==> src/rtl/imem_loader.sv <==
// Instruction-memory program loader: streams words into imem from word 0 and
// holds the CPU in reset until the last write has committed.
module imem_loader #(
  parameter int unsigned DEPTH  = 1024,
  parameter int unsigned ADDR_W = 10
) (
  input  logic              clk,
  input  logic              rst,
  input  logic              start,
  input  logic              in_valid,
  input  logic [31:0]       in_data,
  input  logic              in_last,
  output logic              in_ready,
  output logic              imem_we,
  output logic [ADDR_W-1:0] imem_addr,
  output logic [31:0]       imem_wdata,
  output logic              cpu_rst,
  output logic              done,
  output logic              error,
  output logic [ADDR_W:0]   word_count
);

  localparam int unsigned CNT_W = ADDR_W + 1;
  localparam logic [CNT_W-1:0] LAST_IDX = CNT_W'(DEPTH - 1);

  typedef enum logic [2:0] {
    S_IDLE  = 3'd0,
    S_LOAD  = 3'd1,
    S_DRAIN = 3'd2,
    S_RUN   = 3'd3,
    S_ERR   = 3'd4
  } state_t;

  state_t            state_q, state_d;
  logic              in_ready_q, in_ready_d;
  logic              imem_we_q, imem_we_d;
  logic [ADDR_W-1:0] imem_addr_q, imem_addr_d;
  logic [31:0]       imem_wdata_q, imem_wdata_d;
  logic              cpu_rst_q, cpu_rst_d;
  logic              done_q, done_d;
  logic              error_q, error_d;
  logic [CNT_W-1:0]  word_count_q, word_count_d;
  logic              xfer_c;

  assign xfer_c = in_valid && in_ready_q;

  // Next-state and output computation
  always_comb begin
    state_d      = state_q;
    imem_we_d    = 1'b0;
    imem_addr_d  = imem_addr_q;
    imem_wdata_d = imem_wdata_q;
    word_count_d = word_count_q;

    case (state_q)
      S_IDLE: begin
        if (start) begin
          state_d      = S_LOAD;
          word_count_d = '0;
        end
      end
      S_LOAD: begin
        if (xfer_c) begin
          imem_we_d    = 1'b1;
          imem_addr_d  = word_count_q[ADDR_W-1:0];
          imem_wdata_d = in_data;
          word_count_d = word_count_q + CNT_W'(1);
          if (in_last) begin
            state_d = S_DRAIN;
          end else if (word_count_q == LAST_IDX) begin
            state_d = S_ERR;
          end
        end
      end
      S_DRAIN: begin
        state_d = S_RUN;
      end
      S_RUN, S_ERR: begin
        if (start) begin
          state_d      = S_LOAD;
          word_count_d = '0;
        end
      end
      default: begin
        state_d = S_IDLE;
      end
    endcase

    // ready/error follow the new state; cpu_rst/done lag one cycle so the CPU
    // is released only after the DRAIN-cycle write has been sampled.
    in_ready_d = (state_d == S_LOAD);
    error_d    = (state_d == S_ERR);
    cpu_rst_d  = (state_q != S_RUN);
    done_d     = (state_q == S_RUN);
  end

  always_ff @(posedge clk or posedge rst) begin
    if (rst) begin
      state_q      <= S_IDLE;
      in_ready_q   <= 1'b0;
      imem_we_q    <= 1'b0;
      imem_addr_q  <= '0;
      imem_wdata_q <= '0;
      cpu_rst_q    <= 1'b1;
      done_q       <= 1'b0;
      error_q      <= 1'b0;
      word_count_q <= '0;
    end else begin
      state_q      <= state_d;
      in_ready_q   <= in_ready_d;
      imem_we_q    <= imem_we_d;
      imem_addr_q  <= imem_addr_d;
      imem_wdata_q <= imem_wdata_d;
      cpu_rst_q    <= cpu_rst_d;
      done_q       <= done_d;
      error_q      <= error_d;
      word_count_q <= word_count_d;
    end
  end

  assign in_ready   = in_ready_q;
  assign imem_we    = imem_we_q;
  assign imem_addr  = imem_addr_q;
  assign imem_wdata = imem_wdata_q;
  assign cpu_rst    = cpu_rst_q;
  assign done       = done_q;
  assign error      = error_q;
  assign word_count = word_count_q;

endmodule

==> config.mk <==
export PLATFORM = ihp-sg13g2
export DESIGN_NAME = imem_loader
export DESIGN_NICKNAME = d
export VERILOG_FILES = /design/src/rtl/imem_loader.sv
export SDC_FILE = /design/constraint.sdc
export NUM_CORES = 1
export LEC_CHECK = 0
export BUFFER_PORTS_ARGS = -buffer_cell sg13g2_buf_2
export CELL_PAD_IN_SITES_DETAIL_PLACEMENT = 1
export CELL_PAD_IN_SITES_GLOBAL_PLACEMENT = 2
export CORE_ASPECT_RATIO = 2
export CORE_MARGIN = 24
export CORE_UTILIZATION = 31
export DETAILED_ROUTE_END_ITERATION = 7
export PLACE_DENSITY = 0.78
export SKIP_LAST_GASP = 1
export SLEW_MARGIN = 30
export SYNTH_ARGS = -nofsm -noshare
export SYNTH_HDL_FRONTEND = slang
export SYNTH_SLANG_ARGS = --single-unit
==> constraint.sdc <==
create_clock -name clk -period 1.3 [get_ports clk]
set_input_delay 0 -clock clk [delete_from_list [all_inputs] [get_ports clk]]
set_output_delay 0 -clock clk [all_outputs]
set_load 0.005 [all_outputs]
==> summary.md, run 1 <==
| Metric | Value |
|---|---|
| Number of synthesized register bits | 60 |
| Share of power burned in the clock network | 32.5% |
| Worst Path Arrival | 1.34 ns |
| Floorplan core area | around 0.014 mm2 |
| Highest metal layer with signal wires | Metal4 |
| PortBufs | between 90 and 100 |
| Final Hold Vio Count | 0 |
| First-pass GRT wire length | ~17,000 um |
| Sum of buffers and inverters on the critical path | 2 |
| Worst relative slew slack | approximately nine tenths |
| Net count after synthesis | about 230 |
| Fraction of layout cells with a size suffix above 1 | 33.9% |
| Clock tree sinks | 60 |
| Post-layout instance area | a little under 0.007 mm2 |
| Setup fix buffers added after clock tree synthesis | 0 |
| Synth warn | 1 |
| Grt total ovfl | 0 |
| Max Root-Sink Buffers | 2 |
| Areal power density over the cells | 1130 mW/mm2 |
| Width of the die | 134 um |
| Final nets | around 400 |
| Routed wire per std cell | 32.7 um |
| Share of the synthesized area in the top cell type | around 64% |
| Number of placed I/O pins | 95 |
| Startpoint class of the critical path | flop |
| Critical path cell sequence | nand2b_2, or3_1, inv_8, buf_1, mux2_1 |
| Antenna diode instance count | 0 |
| Gp weighted congestion | ~0.55 |
| Class of the most critical setup path | reg -> reg |
| Internal power | 6.19 mW |
| Fraction of power consumed by combinational cells | 20.6% |
| Average cell area after synthesis | between 20 and 25 um2 |
| Outcome | finished with violations |
| Largest net degree at the start of global routing | 17 |
| Routed length on Metal3 | ~4800 um |
| Pins Over Slew Limit | 0 |
| Number of library cell types mapped by synthesis | 28 |
| Peak per-stage delay on the critical path | roughly 0.26 ns |
| Unrepaired setup endpoints after global routing | false |
| Period Utilization, post-route | 89.9% |
| Share of the core filled with cells in the final layout | about half |
| HPWL after DPL | around 8900 um |
| Initial detailed-routing violation count | 72 |
| Sum of routed wire segments on Metal2 | between 6000 and 7000 um |
| Cell count after synthesis | 190 |
| Gate family responsible for the most delay along the worst path | simple AND/OR/NAND/NOR gates |
| Inserted tap cell count | 0 |
| Clock root cell | sg13g2_buf_8 |
| FP Rows | 44 |
| Cell with the largest stage delay on the worst path | sg13g2_or3_1 |
| CTS tree | done |
| Fraction of power consumed by sequential logic | 46.9% |
| Proportion of synthesized chip area in sequential cells | 64.3% |
| ANT nets after route | 0 |
| Gr usage total | under 10% |
| Effective utilization at floorplan | roughly 32% |
| DR WL Metal4 | 12 um |
| Net switching power | approximately 1.6 mW |
| Number of antenna violations at the first check in global routing | 0 |
| Setup Total Neg Slack | 0 ns |
| TritonCTS Buffers | 17 |
| Max VDD drop | between 6 and 7 mV |
| Power consumption | roughly 7.8 mW |
| Fraction of power spent switching nets | about a fifth |
| Maximum fanout along the worst path | 8 |
| Reported leakage power | around 500 nW |
| Most area-consuming cells after synthesis | sg13g2_dfrbpq_1, sg13g2_mux2_1, sg13g2_buf_8, sg13g2_o21ai_1, sg13g2_nor2_1 |
| Vias post-DR | 1,946 |
| Placed instance area | ~0.0055 mm2 |
| First-pass iteration count of the detailed router | 4 |
| Max H-tree Level | 4 |
| Sum of routed wire length over all layers | between 10,000 and 15,000 um |
| Violated checks | fanout limit |
| Min-Delay Path Class | in -> reg |
| Routed vias/inst | between 5 and 6 |
| Layout overhead on the synthesized area | 49.8% |
| Clock slew at reported path FFs | 0.03 ns |
| DIE AREA | approximately 0.029 mm2 |
| Yosys top cell by area | sg13g2_dfrbpq_1 |
| Transition at the pin with the smallest max-transition slack | between 0.2 and 0.3 ns |
| Area used by multi-input combinational logic | between 0.001 and 0.0015 mm2 |
| Number of global-route vias before repair | around 2,200 |
| Total setup violations reported at the end of the flow | 0 |
| Kind of end point of the critical path | flop |
| Insertion delay of the later-clocked pin in the worst-skew pair | slightly below 0.3 ns |
| Clock Skew | 0.00353 ns |
| Maximum clock frequency | about 0.86 GHz |
| Count of filler cells inserted in the layout | around 900 |
| Synthesized area | 0.00457 mm2 |
| Req. time, crit path | ~1.5 ns |
| Register cell area after layout | just under 0.003 mm2 |
| Maximum Capacitance Violations | 0 |
| Max-fanout violation count | 1 |
| Die span in y | 220 um |
| DRC | 0 |
| Crit path time final | ~1.2 ns |
==> logic make-up (layout without fill, tap and decap cells) <==
| kind of cell | after synthesis | count (layout) | synth area share (%) |
|---|---|---|---|
| flops | 60 | 60 | 64.3 |
| simple gates | 50 | 50 | 10.4 |
| mux | 41 | 41 | 16.3 |
| compound gates | 19 | 19 | 4.01 |
| buf+inv | 19 | 186 | 4.68 |
| xor+xnor | 1 | 1 | 0.317 |
==> sequential cells by signal, summed over array words and instances (netlist names) <==
signal / flops
imem_wdata: 32
word_count: 11
imem_addr: 10
state_q: 2
cpu_rst: 1
done: 1
error: 1
imem_we: 1
in_ready: 1
==> routing by layer <==
| layer | vias up | track usage [%] |
|---|---|---|
| Metal5 | - | 0 |
| Metal4 | 0 | 0 |
| Metal3 | 4 | 8.32 |
| Metal2 | 893 | 15.3 |
| Metal1 | 1049 | - |
==> worst paths after layout <==
path / end / start / depth (start not counted) / slack (ns)
setup / recovery: imem_wdata[13] / state_q[0] / 5 / 0.13
hold / removal: word_count[3] / in_valid / 5 / 0.05
setup reg to reg: imem_wdata[13] / state_q[0] / 5 / 0.13
hold reg to reg: imem_addr[9] / imem_addr[9] / 2 / 0.28
max in group asynchronous: imem_addr[2] / rst / 4 / 0.91
min in group asynchronous: imem_wdata[15] / rst / 2 / 0.11
==> layout by cell type, fill, tap and decap left out, types with 6 or more instances in the layout <==
cell type	count
sg13g2_nand3_1	6
sg13g2_buf_1	21
sg13g2_nor2_1	10
sg13g2_buf_2	96
sg13g2_inv_1	14
sg13g2_buf_16	16
sg13g2_o21ai_1	10
sg13g2_mux2_1	41
sg13g2_dlygate4sd3_1	33
sg13g2_dfrbpq_1	60
sg13g2_nand2_1	9
==> power groups by stage <==
stage	clock network (mW)	logic [mW]	registers, mW
final	2.52	1.60	3.64
after CTS	2.56	1.63	3.64
after detailed placement	0	1.56	3.65
after global routing	2.65	1.77	3.70
after floorplan	0	0.858	3.63
after global placement	0	1.53	3.64
==> final cells by class <==
cell class / count / share of cell area, %
flip-flops and latches: 60 / 42.9
clock inverters: 4 / 0.318
clock buffers: 17 / 10.9
inverters: 11 / 1.06
multi-input cells: 111 / 20.7
repair buffers: 154 / 24.1
==> cell usage after synthesis, drive strengths merged <==
cell,instances
buf,8
o21ai,10
inv,11
a21oi,5
a22oi,2
nand4,2
mux2,41
nor3,2
and3,1
or2,4
or4,1
nor4,3
nand3b,5
xnor2,1
nand3,6
or3,2
nand2,9
dfrbpq,60
nor2,11
a21o,2
nand2b,2
nor2b,2
==> worst reg2reg max path, delay by kind of cell (launching register included) <==
kind	cells	stage delay, ns
buffers and inverters	2	0.28
flip-flops	1	0.23
multiplexers	1	0.21
AND/OR/NAND/NOR	2	0.33
==> metrics by stage <==
stage / instances / hold slack [ns] / setup slack, ns
after floorplan: 190 / 0.129 / 0.0395
after global placement: 303 / 0.190 / 0.176
after detailed placement: 303 / 0.193 / 0.116
after CTS: 357 / 0.0331 / 0.119
after global routing: 357 / 0.0536 / 0.0496
final: 357 / 0.0488 / 0.131
==> what timing repair did <==
item | CTS | global route
gates resized for setup | 0 | 0
endpoints found under the hold margin | 33 | 0
hold buffers | 33 | 0
(Power assumes the default switching activity.)
==> inputs of run 2 (changes only) <==
--- a/config.mk
+++ b/config.mk
@@ -5,13 +5,13 @@
 export SDC_FILE = /design/constraint.sdc
 export NUM_CORES = 1
 export LEC_CHECK = 0
-export BUFFER_PORTS_ARGS = -buffer_cell sg13g2_buf_2
+export BUFFER_PORTS_ARGS = -buffer_cell sg13g2_buf_4
 export CELL_PAD_IN_SITES_DETAIL_PLACEMENT = 1
 export CELL_PAD_IN_SITES_GLOBAL_PLACEMENT = 2
-export CORE_ASPECT_RATIO = 2
 export CORE_MARGIN = 24
 export CORE_UTILIZATION = 31
 export DETAILED_ROUTE_END_ITERATION = 7
+export GPL_TIMING_DRIVEN = 0
 export PLACE_DENSITY = 0.78
 export SKIP_LAST_GASP = 1
 export SLEW_MARGIN = 30
==> run 2 against run 1 <==
The run still ends with fanout limit unresolved. First-iteration DRC count shrank 22%. Core utilization grew 1.7 points. Combinational power grew 25%. Sequential cell count is the same. Critical endpoint is now imem_wdata[31]. Largest power group unchanged.
==> summary.md, run 2 (same netlist as run 1, synthesis figures left out) <==
| Metric | Value |
|---|---|
| Outcome | finished with violations |
| Violated checks | fanout limit |
| PortBufs | 94 |
| Number of placed I/O pins | 95 |
| Peak per-stage delay on the critical path | 0.22 ns |
| Worst Path Arrival | about 1.4 ns |
| Gr usage total | roughly 5.6% |
| Post-placement setup slack | -0.0786 ns |
| Fraction of layout cells with a size suffix above 1 | 36.0% |
| Most frequent standard cell in the layout excluding fill and tap cells | sg13g2_buf_4 |
| Largest net degree at the start of global routing | 17 |
| Power consumption | roughly 7.1 mW |
| Maximum fanout along the worst path | 8 |
| Floorplan core area | around 0.014 mm2 |
| Final nets | around 400 |
| Req. time, crit path | approximately 1.5 ns |
| Critical path cell sequence | nand2b_2, or3_1, buf_4, inv_8, buf_8, buf_2, mux2_1 |
| Crit path time final | ~1.2 ns |
| Antenna diode instance count | 0 |
| Maximum clock frequency | between 0.8 and 0.9 GHz |
| Kind of end point of the critical path | flop |
| Total setup violations reported at the end of the flow | 0 |
| Hold Slack | a little under 0.08 ns |
| Clock slew at reported path FFs | 0.03 ns |
| Max H-tree Level | 4 |
| Clock tree sinks | 60 |
| CTS tree | done |
| Worst Slack Setup Final | between 0.09 and 0.1 ns |
| Insertion delay of the later-clocked pin in the worst-skew pair | 0.33 ns |
| Routed wire per std cell | roughly 31 um |
| Min-Delay Path Class | in -> async |
| TritonCTS Buffers | 17 |
| Pins Over Slew Limit | 0 |
| DP Cell Count | approximately 300 |
| Max-fanout violation count | 1 |
| Die span in y | between 150 and 200 um |
| First-pass iteration count of the detailed router | 3 |
| Vias post-DR | between 1,500 and 2,000 |
| Areal power density over the cells | approximately 1000 mW/mm2 |
| ANT nets after route | 0 |
| Gp weighted congestion | 0.549 |
| DIE AREA | around 0.029 mm2 |
| Class of the most critical setup path | reg -> reg |
| Number of antenna violations at the first check in global routing | 0 |
| Clock Skew | ~0.0073 ns |
| Cell with the largest stage delay on the worst path | sg13g2_dfrbpq_1 |
| DRC | 0 |
| Inserted tap cell count | 0 |
| Sum of routed wire length over all layers | between 10,000 and 15,000 um |
| Layout overhead on the synthesized area | 55.3% |
| Commonest cells after routing, fill and taps aside | sg13g2_buf_4, sg13g2_dfrbpq_1, sg13g2_mux2_1 |
| FP Rows | 31 |
| Maximum Capacitance Violations | 0 |
| Clock root cell | sg13g2_buf_4 |
| Routed vias/inst | about 5.5 |
| Initial detailed-routing violation count | between 50 and 60 |
| Final Hold Vio Count | 0 |
| Width of the die | 169 um |
| Effective utilization at floorplan | between 30% and 40% |
| Startpoint class of the critical path | flop |
| Period Utilization, post-route | between 90% and 100% |
| HPWL after DPL | around 8400 um |
| Max Root-Sink Buffers | 2 |
| Transition at the pin with the smallest max-transition slack | 0.298 ns |
| Reported leakage power | roughly 500 nW |
| Max VDD drop | roughly 8.3 mV |
| Number of global-route vias before repair | around 2,300 |
| Worst relative slew slack | roughly nine tenths |
| Final cell count without fillers | roughly 360 |
| Max FFs per register | 32 |
| First-pass GRT wire length | between 15,000 and 20,000 um |
| Grt total ovfl | 0 |
-- run 2: routing by layer --
layer,wire (um),global-route usage (%)
Metal3,4970,8.95
Metal2,6210,14.2
Metal4,9,0
Metal5,0,0
-- run 2: final timing paths --
check | cells after the start | slack [ns] | startpoint | to
min | 3 | 0.08 | rst | imem_wdata[20]
max | 7 | 0.09 | error | imem_wdata[31]
min reg2reg | 2 | 0.29 | imem_addr[4] | imem_addr[4]
max in group asynchronous | 5 | 0.63 | rst | imem_wdata[27]
min in group clk | 4 | 0.08 | in_last | in_ready
max reg2reg | 7 | 0.09 | error | imem_wdata[31]
-- run 2: power by group --
group          internal, mW  total, mW  switching (mW)
sequential             3.40       3.65           0.250
combinational          1.33       2.00           0.675
clock                 0.934       1.46           0.526
total                  5.66       7.11            1.45
-- run 2: repair_timing --
item / CTS / global route
setup buffers: 0 / 4
pin swaps: 0 / 0
hold endpoints to repair: 37 / 0
gates resized for setup: 6 / 3
hold buffers: 35 / 0
endpoints found under the setup margin: 34 / 34
-- run 2: final cells by class --
class                   count  area (um2)
fillers                   867        7130
flip-flops and latches     60        2940
repair buffers            150        2110
multi-input cells         111        1420
clock buffers              17         392
plain buffers               8         142
inverters                  11        72.6
clock inverters             4        21.8
-- run 2: critical path, delay by kind of cell, from the launching register on --
family / cells / cell delay, ns
buf+inv: 4 / 0.35
simple gates: 2 / 0.33
flops: 1 / 0.22
mux: 1 / 0.18
-- run 2: through the flow --
stage                     instance area, um2  utilization [%]  setup TNS, ns
final                                   7100             49.9              0
after global routing                    7100             49.9       -0.00450
after CTS                               7060             49.6              0
after detailed placement                6060             42.6         -0.788
after global placement                  5940             41.7         -27.65
after floorplan                         4570                -              0
